**config.mk**
```make
export PLATFORM = asap7
export DESIGN_NAME = uart_tx_mmio
export DESIGN_NICKNAME = d
export VERILOG_FILES = /design/src/rtl/uart_pkg.sv /design/src/rtl/sync_fifo.sv /design/src/rtl/uart_tx_mmio.sv
export SDC_FILE = /design/constraint.sdc
export NUM_CORES = 1
export LEC_CHECK = 0
export BUFFER_PORTS_ARGS = -buffer_cell BUFx2_ASAP7_75t_R
export CELL_PAD_IN_SITES_DETAIL_PLACEMENT = 1
export CELL_PAD_IN_SITES_GLOBAL_PLACEMENT = 1
export CORE_MARGIN = 1
export CORE_UTILIZATION = 46
export CORNER = BC
export CTS_BUF_LIST = BUFx2_ASAP7_75t_R BUFx4_ASAP7_75t_R BUFx8_ASAP7_75t_R
export DETAILED_ROUTE_END_ITERATION = 10
export GPL_ROUTABILITY_DRIVEN = 0
export PLACE_DENSITY_LB_ADDON = 0.1
export SYNTH_ARGS = -nofsm -noshare
export SYNTH_HDL_FRONTEND = slang
export SYNTH_SLANG_ARGS = --single-unit
```
**constraint.sdc**
```tcl
# times in ps, capacitances in fF
create_clock -name clk -period 350 [get_ports clk]
set_clock_uncertainty 5 [all_clocks]
set_input_delay 70 -clock clk [delete_from_list [all_inputs] [get_ports clk]]
set_output_delay 70 -clock clk [all_outputs]
set_load 2 [all_outputs]
```
**src/rtl/uart_pkg.sv**
```systemverilog
// Shared constants and types for the memory-mapped UART transmitter.
// Optional parity support is selected with the UART_TX_PARITY_EN macro.
package uart_pkg;

   localparam logic [3:0] UART_TXDATA_OFS = 4'h0;
   localparam logic [3:0] UART_STATUS_OFS = 4'h4;
   localparam logic [3:0] UART_DIV_OFS    = 4'h8;

   localparam int STAT_FULL_BIT  = 0;
   localparam int STAT_EMPTY_BIT = 1;
   localparam int STAT_BUSY_BIT  = 2;
   localparam int STAT_OVF_BIT   = 3;
   localparam int STAT_COUNT_LSB = 8;
   localparam int STAT_COUNT_W   = 4;

   typedef enum logic [2:0] {
      TX_IDLE   = 3'd0,
      TX_START  = 3'd1,
      TX_DATA   = 3'd2,
`ifdef UART_TX_PARITY_EN
      TX_PARITY = 3'd4,
`endif
      TX_STOP   = 3'd3
   } tx_state_t;

   // A zero divisor would stall the bit timer, so it is promoted to 1.
   function automatic logic [15:0] div_sanitize(input logic [15:0] v);
      return (v == 16'd0) ? 16'd1 : v;
   endfunction

endpackage

```
**src/rtl/sync_fifo.sv**
```systemverilog
// Single-clock FIFO with occupancy count; a push is accepted when full only if a pop
// happens in the same cycle.
module sync_fifo #(
   parameter  int WIDTH = 8,
   parameter  int DEPTH = 8,
   localparam int AW    = $clog2(DEPTH),
   localparam int CW    = AW + 1
) (
   input  logic             clk,
   input  logic             resetn,
   input  logic             push_i,
   input  logic [WIDTH-1:0] wdata_i,
   input  logic             pop_i,
   output logic [WIDTH-1:0] rdata_o,
   output logic             full_o,
   output logic             empty_o,
   output logic [CW-1:0]    count_o
);

   logic [WIDTH-1:0] mem_q [DEPTH];
   logic [AW-1:0]    wr_ptr_q, wr_ptr_d;
   logic [AW-1:0]    rd_ptr_q, rd_ptr_d;
   logic [CW-1:0]    count_q, count_d;
   logic             do_push;
   logic             do_pop;

   assign full_o  = (count_q == CW'(DEPTH));
   assign empty_o = (count_q == '0);
   assign count_o = count_q;
   assign rdata_o = mem_q[rd_ptr_q];

   assign do_pop  = pop_i && !empty_o;
   assign do_push = push_i && (!full_o || do_pop);

   always_comb begin
      wr_ptr_d = wr_ptr_q;
      rd_ptr_d = rd_ptr_q;
      count_d  = count_q;
      if (do_push) wr_ptr_d = wr_ptr_q + AW'(1);
      if (do_pop)  rd_ptr_d = rd_ptr_q + AW'(1);
      case ({do_push, do_pop})
         2'b10:   count_d = count_q + CW'(1);
         2'b01:   count_d = count_q - CW'(1);
         default: count_d = count_q;
      endcase
   end

   always_ff @(posedge clk or negedge resetn) begin
      if (!resetn) begin
         wr_ptr_q <= '0;
         rd_ptr_q <= '0;
         count_q  <= '0;
      end else begin
         wr_ptr_q <= wr_ptr_d;
         rd_ptr_q <= rd_ptr_d;
         count_q  <= count_d;
      end
   end

   // Storage needs no reset: the count alone decides which entries are valid.
   always_ff @(posedge clk) begin
      if (do_push) mem_q[wr_ptr_q] <= wdata_i;
   end

endmodule

```
**src/rtl/uart_tx_mmio.sv**
```systemverilog
// Memory-mapped UART transmitter: TXDATA/STATUS/DIV register window, TX FIFO, 8N1 serialiser.
// Defining UART_TX_PARITY_EN adds an even-parity bit between the data bits and the stop bit.
module uart_tx_mmio
   import uart_pkg::*;
#(
   parameter logic [31:0] BASE_ADDR   = 32'h0000_1000,
   parameter int          FIFO_DEPTH  = 8,
   parameter logic [15:0] DEFAULT_DIV = 16'd868
) (
   input  logic        clk,
   input  logic        resetn,
   input  logic [31:0] address,
   input  logic [31:0] data_out,
   input  logic        we,
   output logic        sel,
   output logic [31:0] rdata,
   output logic        tx
);

   localparam int CW = $clog2(FIFO_DEPTH) + 1;

   logic [3:0]  reg_ofs;
   logic        wr_txdata, wr_status, wr_div;
   logic        fifo_pop, fifo_full, fifo_empty;
   logic [7:0]  fifo_rdata;
   logic [CW-1:0] fifo_count;
   logic        ovf_q, ovf_d;
   logic [15:0] div_q, div_d;
   logic [31:0] status_w;
   logic        busy;
   logic        unused_ok;

   tx_state_t   state_q, state_d;
   logic [7:0]  shreg_q, shreg_d;
   logic [2:0]  bit_idx_q, bit_idx_d;
   logic [15:0] baud_q, baud_d;
   logic        tx_q, tx_d;
   logic        bit_end;

   assign sel       = (address[31:4] == BASE_ADDR[31:4]);
   assign reg_ofs   = {address[3:2], 2'b00};
   assign wr_txdata = we && sel && (reg_ofs == UART_TXDATA_OFS);
   assign wr_status = we && sel && (reg_ofs == UART_STATUS_OFS);
   assign wr_div    = we && sel && (reg_ofs == UART_DIV_OFS);
   assign unused_ok = ^{address[1:0], data_out[31:16]};

   sync_fifo #(
      .WIDTH (8),
      .DEPTH (FIFO_DEPTH)
   ) u_fifo (
      .clk     (clk),
      .resetn  (resetn),
      .push_i  (wr_txdata),
      .wdata_i (data_out[7:0]),
      .pop_i   (fifo_pop),
      .rdata_o (fifo_rdata),
      .full_o  (fifo_full),
      .empty_o (fifo_empty),
      .count_o (fifo_count)
   );

   always_comb begin
      ovf_d = ovf_q;
      div_d = div_q;
      if (wr_status && data_out[STAT_OVF_BIT]) ovf_d = 1'b0;
      // A write into a full FIFO is only lost when nothing drains in the same cycle.
      if (wr_txdata && fifo_full && !fifo_pop)  ovf_d = 1'b1;
      if (wr_div) div_d = div_sanitize(data_out[15:0]);
   end

   assign busy = (state_q != TX_IDLE);

   always_comb begin
      status_w                 = '0;
      status_w[STAT_FULL_BIT]  = fifo_full;
      status_w[STAT_EMPTY_BIT] = fifo_empty;
      status_w[STAT_BUSY_BIT]  = busy;
      status_w[STAT_OVF_BIT]   = ovf_q;
      status_w[STAT_COUNT_LSB +: STAT_COUNT_W] = STAT_COUNT_W'(fifo_count);
      rdata = '0;
      if (sel) begin
         case (reg_ofs)
            UART_STATUS_OFS: rdata = status_w;
            UART_DIV_OFS:    rdata = {16'h0000, div_q};
            default:         rdata = '0;
         endcase
      end
   end

   assign bit_end = (baud_q == 16'd1);

   // Each bit period reloads the timer from DIV, so a DIV write lands on the next bit.
   always_comb begin
      state_d   = state_q;
      shreg_d   = shreg_q;
      bit_idx_d = bit_idx_q;
      baud_d    = baud_q;
      tx_d      = tx_q;
      fifo_pop  = 1'b0;
      case (state_q)
         TX_IDLE: begin
            if (!fifo_empty) begin
               fifo_pop  = 1'b1;
               shreg_d   = fifo_rdata;
               baud_d    = div_q;
               bit_idx_d = 3'd0;
               tx_d      = 1'b0;
               state_d   = TX_START;
            end
         end
         TX_START: begin
            if (bit_end) begin
               baud_d  = div_q;
               tx_d    = shreg_q[0];
               state_d = TX_DATA;
            end else begin
               baud_d = baud_q - 16'd1;
            end
         end
         TX_DATA: begin
            if (bit_end) begin
               baud_d = div_q;
               if (bit_idx_q == 3'd7) begin
`ifdef UART_TX_PARITY_EN
                  tx_d    = ^shreg_q;
                  state_d = TX_PARITY;
`else
                  tx_d    = 1'b1;
                  state_d = TX_STOP;
`endif
               end else begin
                  tx_d      = shreg_q[bit_idx_q + 3'd1];
                  bit_idx_d = bit_idx_q + 3'd1;
               end
            end else begin
               baud_d = baud_q - 16'd1;
            end
         end
`ifdef UART_TX_PARITY_EN
         TX_PARITY: begin
            if (bit_end) begin
               baud_d  = div_q;
               tx_d    = 1'b1;
               state_d = TX_STOP;
            end else begin
               baud_d = baud_q - 16'd1;
            end
         end
`endif
         TX_STOP: begin
            if (bit_end) begin
               state_d = TX_IDLE;
            end else begin
               baud_d = baud_q - 16'd1;
            end
         end
         default: begin
            tx_d    = 1'b1;
            state_d = TX_IDLE;
         end
      endcase
   end

   always_ff @(posedge clk or negedge resetn) begin
      if (!resetn) begin
         state_q   <= TX_IDLE;
         shreg_q   <= 8'h00;
         bit_idx_q <= 3'd0;
         baud_q    <= 16'd1;
         tx_q      <= 1'b1;
         ovf_q     <= 1'b0;
         div_q     <= DEFAULT_DIV;
      end else begin
         state_q   <= state_d;
         shreg_q   <= shreg_d;
         bit_idx_q <= bit_idx_d;
         baud_q    <= baud_d;
         tx_q      <= tx_d;
         ovf_q     <= ovf_d;
         div_q     <= div_d;
      end
   end

   assign tx = tx_q;

endmodule

```
**asap7_excerpts/config.mk**
```make
# From asap7/config.mk (excerpt)
# A value set with ?= is a default, which the design's own settings replace.
export DONT_USE_CELLS          = *x1p*_ASAP7* *xp*_ASAP7*
export DONT_USE_CELLS          += SDF* ICG*
export IO_PLACER_H             ?= M4
export IO_PLACER_V             ?= M5
export MIN_ROUTING_LAYER       ?= M2
export MIN_CLK_ROUTING_LAYER   ?= M4
export MAX_ROUTING_LAYER       ?= M7
```
**asap7_excerpts/tech.lef**
```lef
# From asap7/lef/asap7_tech_1x_201209.lef (excerpt)
LAYER M2
  TYPE ROUTING ;
  DIRECTION HORIZONTAL ;
  WIDTH 0.018 ;
  PITCH 0.045 0.036 ;
END M2
LAYER M3
  TYPE ROUTING ;
  DIRECTION VERTICAL ;
  PITCH 0.036 ;
  WIDTH 0.018 ;
END M3
LAYER M4
  TYPE ROUTING ;
  DIRECTION HORIZONTAL ;
  PITCH 0.048 ;
  WIDTH 0.024 ;
END M4
LAYER M5
  TYPE ROUTING ;
  DIRECTION VERTICAL ;
  PITCH 0.048 ;
  WIDTH 0.024 ;
END M5
LAYER M6
  TYPE ROUTING ;
  DIRECTION HORIZONTAL ;
  PITCH 0.064 ;
  WIDTH 0.032 ;
END M6
LAYER M7
  TYPE ROUTING ;
  DIRECTION VERTICAL ;
  PITCH 0.064 ;
  WIDTH 0.032 ;
  TYPE ROUTING ;
  DIRECTION VERTICAL ;
END M7
# From asap7/lef/asap7sc7p5t_28_R_1x_220121a.lef (excerpt)
SITE asap7sc7p5t
  CLASS CORE ;
  SIZE 0.054 BY 0.270 ;
END asap7sc7p5t
```
**asap7_excerpts/setRC.tcl**
```tcl
# From asap7/setRC.tcl (excerpt)
# kohm/um and fF/um, for estimates until the routed wires are extracted.
set_layer_rc -layer M2 -resistance 4.62311E-02 -capacitance 1.84542E-01
set_layer_rc -layer M3 -resistance 3.63251E-02 -capacitance 1.53955E-01
set_layer_rc -layer M4 -resistance 2.03083E-02 -capacitance 1.89434E-01
set_layer_rc -layer M5 -resistance 1.93005E-02 -capacitance 1.71593E-01
set_layer_rc -layer M6 -resistance 1.18619E-02 -capacitance 1.76146E-01
set_layer_rc -layer M7 -resistance 1.25311E-02 -capacitance 1.47030E-01
set_wire_rc -signal -resistance 3.23151E-02 -capacitance 1.73323E-01
set_wire_rc -clock -resistance 5.13971E-02 -capacitance 1.44549E-01
```
**asap7_excerpts/cells.lib**
```liberty
/* An excerpt, not the whole library; the values are those that the flow read. Cells: for some kinds
   of gate, the type with the most instances after synthesis of the first run. It also covers part
   of the worst setup path after synthesis of the first run. Some of that path's arcs have their
   delay table, in full. Units and nominal conditions, the same in each file, are given once. Other
   cells, attributes and tables are omitted. */
/* asap7/lib/NLDM/asap7sc7p5t_INVBUF_RVT_FF_nldm_220122.lib.gz */
library (asap7sc7p5t_INVBUF_RVT_FF_nldm_211120) {
  delay_model : table_lookup;
  capacitive_load_unit (1,ff);
  leakage_power_unit : "1pW";
  time_unit : "1ps";
  voltage_unit : "1V";
  nom_temperature : 0;
  nom_voltage : 0.77;
  operating_conditions (PVT_0P77V_0C) {
    process : 1;
    temperature : 0;
    voltage : 0.77;
  }
  lu_table_template (delay_template_7x7_x1) {
    variable_1 : input_net_transition;
    variable_2 : total_output_net_capacitance;
  }
  cell (BUFx2_ASAP7_75t_R) {
    area : 0.0729;
    pin (Y) {
      direction : output;
      function : "A";
      timing () {
        related_pin : "A";
        timing_sense : positive_unate;
        timing_type : combinational;
        cell_fall (delay_template_7x7_x1) {
          index_1 ("5, 10, 20, 40, 80, 160, 320");
          index_2 ("1.44, 2.88, 5.76, 11.52, 23.04, 46.08, 92.16");
          values ( \
            "13.3951, 15.6055, 19.421, 26.363, 39.8217, 66.6058, 120.096", \
            "15.033, 17.2451, 21.0313, 27.9712, 41.4448, 68.2199, 121.71", \
            "18.1586, 20.3794, 24.1683, 31.066, 44.5322, 71.325, 124.821", \
            "22.9131, 25.2633, 29.1814, 36.1697, 49.6531, 76.4239, 129.922", \
            "29.5341, 32.0679, 36.0939, 43.2757, 56.7233, 83.4518, 136.725", \
            "38.7051, 41.5085, 45.8997, 53.2235, 66.7106, 93.3994, 146.873", \
            "51.8613, 55.0698, 59.9474, 67.7138, 81.4166, 108.192, 161.789" \
          );
        }
      }
    }
    pin (A) {
      direction : input;
      capacitance : 0.577042;
    }
  }
  cell (INVx1_ASAP7_75t_R) {
    area : 0.04374;
    leakage_power () {
      value : 32.6162;
    }
    pin (Y) {
      direction : output;
      function : "!A";
    }
    pin (A) {
      direction : input;
      capacitance : 0.683716;
    }
  }
}
/* asap7/lib/NLDM/asap7sc7p5t_OA_RVT_FF_nldm_211120.lib.gz */
library (asap7sc7p5t_OA_RVT_FF_nldm_211120) {
  cell (OA21x2_ASAP7_75t_R) {
    area : 0.10206;
    leakage_power () {
      value : 118.393;
    }
    pin (Y) {
      direction : output;
      function : "(A1 * B) + (A2 * B)";
    }
    pin (A1) {
      direction : input;
      capacitance : 0.618357;
    }
    pin (A2) {
      direction : input;
      capacitance : 0.64849;
    }
    pin (B) {
      direction : input;
      capacitance : 0.636321;
    }
  }
}
/* asap7/lib/NLDM/asap7sc7p5t_SIMPLE_RVT_FF_nldm_211120.lib.gz */
library (asap7sc7p5t_SIMPLE_RVT_FF_nldm_250407) {
  lu_table_template (delay_template_7x7) {
    variable_1 : input_net_transition;
    variable_2 : total_output_net_capacitance;
  }
  cell (NAND2x1_ASAP7_75t_R) {
    area : 0.08748;
    cell_leakage_power : 73.0228;
    leakage_power () {
      value : 73.0228;
    }
    pin (Y) {
      direction : output;
      function : "(!A) + (!B)";
    }
    pin (A) {
      direction : input;
      capacitance : 1.07898;
    }
    pin (B) {
      direction : input;
      capacitance : 1.08055;
    }
  }
  cell (OR5x1_ASAP7_75t_R) {
    area : 0.11664;
    pin (Y) {
      direction : output;
      function : "(A) + (B) + (C) + (D) + (E)";
      timing () {
        related_pin : "E";
        timing_sense : positive_unate;
        timing_type : combinational;
        cell_fall (delay_template_7x7) {
          index_1 ("5, 10, 20, 40, 80, 160, 320");
          index_2 ("0.72, 1.44, 2.88, 5.76, 11.52, 23.04, 46.08");
          values ( \
            "31.5083, 34.6834, 39.835, 48.3359, 63.0679, 90.3514, 143.77", \
            "32.3439, 35.5111, 40.6736, 49.1681, 63.9006, 91.1815, 144.6", \
            "33.7983, 36.968, 42.1233, 50.6051, 65.3382, 92.6386, 146.06", \
            "36.176, 39.3605, 44.5211, 53.0345, 67.7755, 95.0875, 148.482", \
            "39.1863, 42.4702, 47.7857, 56.4203, 71.3412, 98.781, 152.188", \
            "43.464, 46.8916, 52.3713, 61.2829, 76.4368, 104.05, 157.606", \
            "50.9656, 54.6716, 60.5459, 69.905, 85.5438, 113.487, 167.243" \
          );
        }
      }
    }
    pin (A) {
      direction : input;
      capacitance : 0.56734;
    }
    pin (B) {
      direction : input;
      capacitance : 0.522478;
    }
    pin (C) {
      direction : input;
      capacitance : 0.520474;
    }
    pin (D) {
      direction : input;
      capacitance : 0.52088;
    }
    pin (E) {
      direction : input;
      capacitance : 0.561649;
    }
  }
}
/* asap7/lib/NLDM/asap7sc7p5t_SEQ_RVT_FF_nldm_220123.lib */
library (asap7sc7p5t_SEQ_RVT_FF_nldm_220123) {
  cell (DFFHQNx1_ASAP7_75t_R) {
    area : 0.2916;
    leakage_power () {
      value : 150.698;
    }
    pin (QN) {
      direction : output;
      function : "IQN";
    }
    pin (CLK) {
      direction : input;
      capacitance : 0.52201;
    }
    pin (D) {
      direction : input;
      capacitance : 0.62135;
    }
    ff (IQN,IQNN) {
      clocked_on : "CLK";
      next_state : "!D";
    }
  }
}
```
-- Cells and area after synthesis of the first run, for the excerpt's cell types
- instances and area (cell ; count ; total area (um2)):
    NAND2x1 ; 110 ; 9.623
    OA21x2 ; 91 ; 9.287
    INVx1 ; 69 ; 3.018
    DFFHQNx1 ; 64 ; 18.662
    BUFx2 ; 53 ; 3.864
    OR5x1 ; 11 ; 1.283
    other types (32) ; 339 ; 51.511
    total ; 737 ; 97.249

-- Slew, load and delay along the worst setup path after synthesis of the first run
OpenSTA, ideal clock, no wires.
- path type: input -> output
- input arrival: 70.0 ps
- arc by arc (cell ; timing arc ; edge in and out ; input transition (ps) ; output load (fF) ; cell delay (ps)):
    OR4x1 ; D to Y ; fall to fall ; 0.0 ; 0.56 ; 24.0
    OR5x1 ; E to Y ; fall to fall ; 9.1 ; 0.61 ; 31.7
    OR4x2 ; C to Y ; fall to fall ; 10.7 ; 5.51 ; 40.2
    BUFx6f ; A to Y ; fall to fall ; 22.7 ; 7.27 ; 19.4
    OR2x2 ; A to Y ; fall to fall ; 10.0 ; 0.58 ; 16.3
    BUFx2 ; A to Y ; fall to fall ; 6.6 ; 8.82 ; 23.6
    NOR2x1 ; B to Y ; fall to rise ; 24.6 ; 2.00 ; 14.5
- data arrival time: 239.9 ps
- data required time: 275.0 ps
- setup slack: 35.1 ps

==> flow_summary.json, run 1 <==
{
  "post-route-util_pct": 52.9,
  "final_cell_area_um2": 110,
  "startpoint_type": "primary input",
  "m3_length_mm": 1.04,
  "seq_power_share_pct": 45.7,
  "p_sw_share_pct": 28.7,
  "grt_overflow": 0,
  "power.leakage_nw": 70.7,
  "drc": 0,
  "syn_inst": 737,
  "avgRoutedWirePerCell_um": 2.25,
  "dr.pass1.iters": 4,
  "cpMostUsedCell": "BUFx2",
  "drt_iter0_markers": 146,
  "cap_viol_max_count": 0,
  "worstSkewPairLatency_ps": 59,
  "setup_viol": 0,
  "numCtsBuffers": 17,
  "cts.reportedPaths.clkPinSlew_ps": 14,
  "critPathKind": "primary input to output pin",
  "slowest_delay_ps": 37,
  "worst_pin_slew_ps": 175,
  "hold_class": "primary input to flip-flop",
  "rsz0062_at_grt": "false",
  "io_pins": 101,
  "tns_ps": 0,
  "clockPowerShare_pct": 50.4,
  "power_density_nw_per_um2": 9330,
  "hp-start": "data_out[8]",
  "place_inst": 920,
  "postPlaceCellArea_um2": 103,
  "die_w_um": 16.5,
  "max-slew-margin-rel_pct": 45.2,
  "cp_data_arrival_time_ps": 237,
  "rows": 53,
  "drt-total-wl_mm": 2.15,
  "worstPathCellList": "BUFx2, OR4x1, OR5x1, OR4x2, OR2x2, NOR2x1, BUFx2",
  "drive_gt1_share_pct": 34.8,
  "area_growth_syn_to_layout_pct": 12.7,
  "cts_setup_buffers": 0,
  "synth_area_um2": 97.2,
  "synth_most_common_cell": "NAND2x1",
  "grt_util_all_layers_pct": 9.60,
  "finalCritPeriodShare_pct": 89.2,
  "required_ps": 275,
  "dp_hpwl_mm": 1.52,
  "vdd_drop_max_mv": 3.93,
  "ant_nets": 0,
  "async_reset_ff_share_pct": 47.1,
  "grt_pass1_wl_mm": 3.41,
  "worst_path_max_delay_cell": "OR4x2",
  "grt_pass1_vias": 6648,
  "clock-root-buffer": "BUFx4",
  "power_frac_comb_pct": 4.0,
  "critPathLaunch": "address[9]",
  "hold_buffers": 0,
  "instances_no_fill": 952,
  "fin_nets": 901,
  "cts_tree": "done",
  "reg2reg_from": "baud_q[0]",
  "p_int_mw": 0.730,
  "synth_largest_area_cell": "DFFASRHQNx1",
  "yosysTopAreaCellShare_pct": 22.2,
  "report.final.slew_viol_count": 0,
  "dieArea_um2": 274,
  "fmax_mhz": 3200,
  "core_um2": 207,
  "synth_common_cells": "NAND2x1 (110), OA21x2 (91), INVx1 (69)",
  "endpoint_kind": "output pin",
  "die_h_um": 16.5,
  "cts_max_level": 4,
  "vias": 6812,
  "wl_m4_um": 186,
  "avgSynthCellArea_um2": 0.132,
  "yosys_warnings": 1,
  "ys_ff_latch": 121,
  "grt_max_degree": 43,
  "start_util_pct": 47.0,
  "path_max_fanout": 8,
  "cts-resized-gates": 0,
  "m2_length_um": 878,
  "hold-worst-slack_ps": 21.0,
  "vias_per_cell": 7.16,
  "ys_seq_area_share_pct": 41.4,
  "clock_sinks": 121,
  "fillers": 1419,
  "min_period_ps": 312,
  "synth_cell_type_count": 38,
  "io_buffers": 66,
  "synth_ff_type": "DFFHQNx1",
  "switchingPower_mw": 0.293,
  "clk_path_buf_depth": 2,
  "hold_viol": 0,
  "outcome": "completed",
  "synth_area_leaders": "DFFASRHQNx1 (22%), DFFHQNx1 (19%), NAND2x1 (9.9%)",
  "diodes": 0
}
-- cell type report --
| class | instances | area, um2 | area share, % |
|---|---|---|---|
| multi-input combinational | 471 | 47.8 | 43.6 |
| sequential | 121 | 40.3 | 36.7 |
| timing repair buffer | 80 | 6.15 | 5.61 |
| clock inverter | 15 | 3.25 | 2.97 |
| tie | 73 | 3.19 | 2.91 |
| tap | 106 | 3.09 | 2.82 |
| inverter | 69 | 3.02 | 2.75 |
| clock buffer | 17 | 2.90 | 2.65 |
-- routing by layer --
metal / up-vias / part of all wire, % / GRT usage, %
M1: 2611 / - / -
M2: 3823 / 41 / 22.4
M3: 327 / 48 / 19.1
M4: 51 / 8.7 / 3.43
M5: 0 / 2.0 / 2.05
M6: 0 / 0 / 0
M7: - / 0 / 0
-- stage by stage --
| step | setup slack [ps] | power (mW) |
|---|---|---|
| detailed placement | 33.2 | 0.522 |
| floorplan | 35.1 | 0.506 |
| CTS | 38.7 | 1.03 |
| finish | 37.7 | 1.02 |
| global placement | 34.0 | 0.521 |
| global route | 33.4 | 1.05 |
-- cell usage in the layout (no fill, tap or decap), types with 18 or more instances in the layout --
cell	synthesis	routed
AND2x2	33	33
AND3x1	19	19
AO21x1	37	37
BUFx2	53	66
DFFASRHQNx1	57	57
DFFHQNx1	64	64
INVx1	69	69
NAND2x1	110	110
NOR2x1	25	25
OA211x2	35	35
OA21x2	91	91
OR3x1	18	18
TIEHIx1	1	57
-- power groups by stage --
stage,clock (mW),sequential (mW),combinational (mW)
6_report,0.515,0.467,0.0407
5_1_grt,0.537,0.466,0.0435
4_1_cts,0.519,0.467,0.0405
3_5_place_dp,0,0.482,0.0403
3_3_place_gp,0,0.482,0.0398
2_1_floorplan,0,0.481,0.0249
-- worst paths after layout --
path | to | slack [ps] | depth (start not counted)
worst max-delay path | rdata[6] | 38 | 7
worst max register to register | baud_q[15] | 70 | 6
max in group asynchronous | baud_q[13] | 229 | 2
min in group asynchronous | shreg_q[5] | 29 | 1
worst min-delay path | div_q[8] | 21 | 2
worst min register to register | shreg_q[0] | 33 | 1
-- registers in the layout (all words and copies together), names as in the netlist --
signal,cells
u_fifo.count_o,4
ovf_q,1
bit_idx_q,3
baud_q,16
u_fifo.wr_ptr_q,3
u_fifo.rd_ptr_q,3
shreg_q,8
u_fifo.mem_q,64
div_q,16
state_q,2
tx,1
-- cell families after synthesis --
kind of cell | synth area share [%]
compound gates | 24.4
buf+inv | 9.39
flops | 41.4
fa+ha+maj | 0.210
simple gates | 23.4
other cells | 0.0900
xor+xnor | 1.15
-- worst max-delay path: cells and delay by family --
family,cells,cell delay [ps]
AND/OR/NAND/NOR,5,135
buffers and inverters,2,27
(Power assumes the default switching activity.)
==> inputs of run 2 (changes only) <==
GPL_ROUTABILITY_DRIVEN = unset   (was 0)
PLACE_DENSITY = 0.9   (was unset)
PLACE_DENSITY_LB_ADDON = unset   (was 0.1)
==> flow_summary.json, run 2 (synthesis results as in run 1) <==
{
  "grt_pass1_wl_mm": 3.22,
  "cts_setup_buffers": 0,
  "worst-path-buf-inv": 2,
  "tns_ps": 0,
  "vdd_drop_max_mv": 3.36,
  "outcome": "completed",
  "postPlaceCellArea_um2": 104,
  "finalPower_mw": 1.03,
  "critPathLaunch": "address[9]",
  "grt_overflow": 0,
  "worstPathCellList": "BUFx2, OR4x1, OR5x1, OR4x2, OR2x2, NOR2x1, BUFx2",
  "worstSkewPairLatency_ps": 61,
  "dr.pass1.iters": 4,
  "fin_nets": 903,
  "cpMostUsedCell": "BUFx2",
  "m2_usage_pct": 19.9,
  "cap_viol_max_count": 0,
  "instances_no_fill": 954,
  "power.leakage_nw": 70.9,
  "post-route-util_pct": 52.8,
  "final_common_cell": "NAND2x1",
  "fin_ws_ps": 35.6,
  "vias_per_cell": 7.08,
  "slowest_delay_ps": 38,
  "vias": 6759,
  "drive_gt1_share_pct": 34.9,
  "die_h_um": 16.5,
  "drt_iter0_markers": 174,
  "numCtsBuffers": 17,
  "use_m3_pct": 18.6,
  "core_um2": 207,
  "dp_hpwl_mm": 1.41,
  "r2r-end": "baud_q[15]",
  "setup_viol": 0,
  "drc": 0,
  "dieArea_um2": 274,
  "final_cell_mix": "NAND2x1 (110), OA21x2 (91), INVx1 (69)",
  "ant_nets": 0,
  "gp_congestion": 0.555,
  "cts_max_level": 4,
  "busiest_layer": "M2",
  "critPathKind": "primary input to output pin",
  "start_util_pct": 47.0,
  "worstRegToRegCells": 6,
  "die_w_um": 16.5,
  "area_growth_syn_to_layout_pct": 12.5,
  "regMostFlops": "u_fifo.mem_q",
  "hold_viol": 0,
  "worst_path_max_delay_cell": "OR4x2",
  "io_buffers": 66,
  "clock-root-buffer": "BUFx4",
  "clock_sinks": 121,
  "cts-resized-gates": 0,
  "finalCritPeriodShare_pct": 89.8,
  "grt_max_degree": 41,
  "grt_pass1_vias": 6553,
  "pre_cts_slack_ps": 28.7,
  "crit_family": "simple AND/OR/NAND/NOR gates",
  "place_inst": 922,
  "hold_buffers": 0,
  "final_cell_area_um2": 109,
  "drt-total-wl_mm": 2.00,
  "io_pins": 101,
  "hold-worst-slack_ps": 22.4,
  "worst_pin_slew_ps": 145,
  "power_density_nw_per_um2": 9380,
  "cts_tree": "done",
  "rsz0062_at_grt": "false",
  "clk_path_buf_depth": 2,
  "largest_reg_flops": 64,
  "grt_util_all_layers_pct": 8.98,
  "avgRoutedWirePerCell_um": 2.10,
  "holdPathStages": 2,
  "worstSetupEndpoint": "rdata[6]",
  "rows": 53,
  "top_regs": "u_fifo.mem_q: 64 flops, baud_q: 16 flops, div_q: 16 flops",
  "cp_data_arrival_time_ps": 239,
  "worst-path-stages": 7,
  "grt_use_m4_pct": 2.57,
  "startpoint_type": "primary input",
  "hold_class": "primary input to flip-flop",
  "report.final.slew_viol_count": 0,
  "required_ps": 275,
  "max-slew-margin-rel_pct": 54.8,
  "diodes": 0,
  "worst-r2r-setup-slack_ps": 68,
  "path_max_fanout": 8,
  "cts.reportedPaths.clkPinSlew_ps": 14,
  "min_period_ps": 314,
  "endpoint_kind": "output pin",
  "reg2reg_from": "baud_q[0]",
  "fmax_mhz": 3180
}
[run 2: cell count changes in the layout (fill, tap and decap cells not counted), sizes merged]
cell | previous run | this run
INV | 76 | 78
BUF | 97 | 99
CKINVDC | 8 | 6
[run 2: worst register-to-register path: stages, from the launching register on]
cell,delay (ps)
DFFASRHQNx1,57
INVx1,20
AND4x1,25
AO21x1,35
NAND2x1,64
AND5x1,43
AO211x2,19
[run 2: final cells by class]
class | instances | area, um2
Tie cell | 73 | 3.19
Fill cell | 1441 | 97.7
Timing Repair Buffer | 82 | 6.33
Clock inverter | 15 | 2.83
Multi-Input combinational cell | 471 | 47.8
Sequential cell | 121 | 40.3
Clock buffer | 17 | 2.90
Inverter | 69 | 3.02
Tap cell | 106 | 3.09
[run 2: how the worst min path moves through the flow]
| stage | start | to | slack [ps] |
|---|---|---|---|
| detailed placement | shreg_q[3] | shreg_q[3] | 33 |
| global placement | shreg_q[1] | shreg_q[1] | 32 |
| global route | data_out[8] | div_q[8] | 18 |
| floorplan | shreg_q[1] | shreg_q[1] | 31 |
| CTS | data_out[10] | div_q[10] | 20 |
| finish | data_out[9] | div_q[9] | 22 |
[run 2: routing by layer]
layer,vias up,routed length (um)
M1,2615,-
M2,3781,773
M3,302,1020
M4,61,156
M5,0,52
M6,0,0
M7,-,0
[run 2: report_power, final]
group | internal [mW] | total, mW | switching, mW
Clock | 0.251 | 0.520 | 0.269
Combinational | 0.0130 | 0.0399 | 0.0268
Sequential | 0.466 | 0.467 | 0.0000000927
Total | 0.730 | 1.03 | 0.296
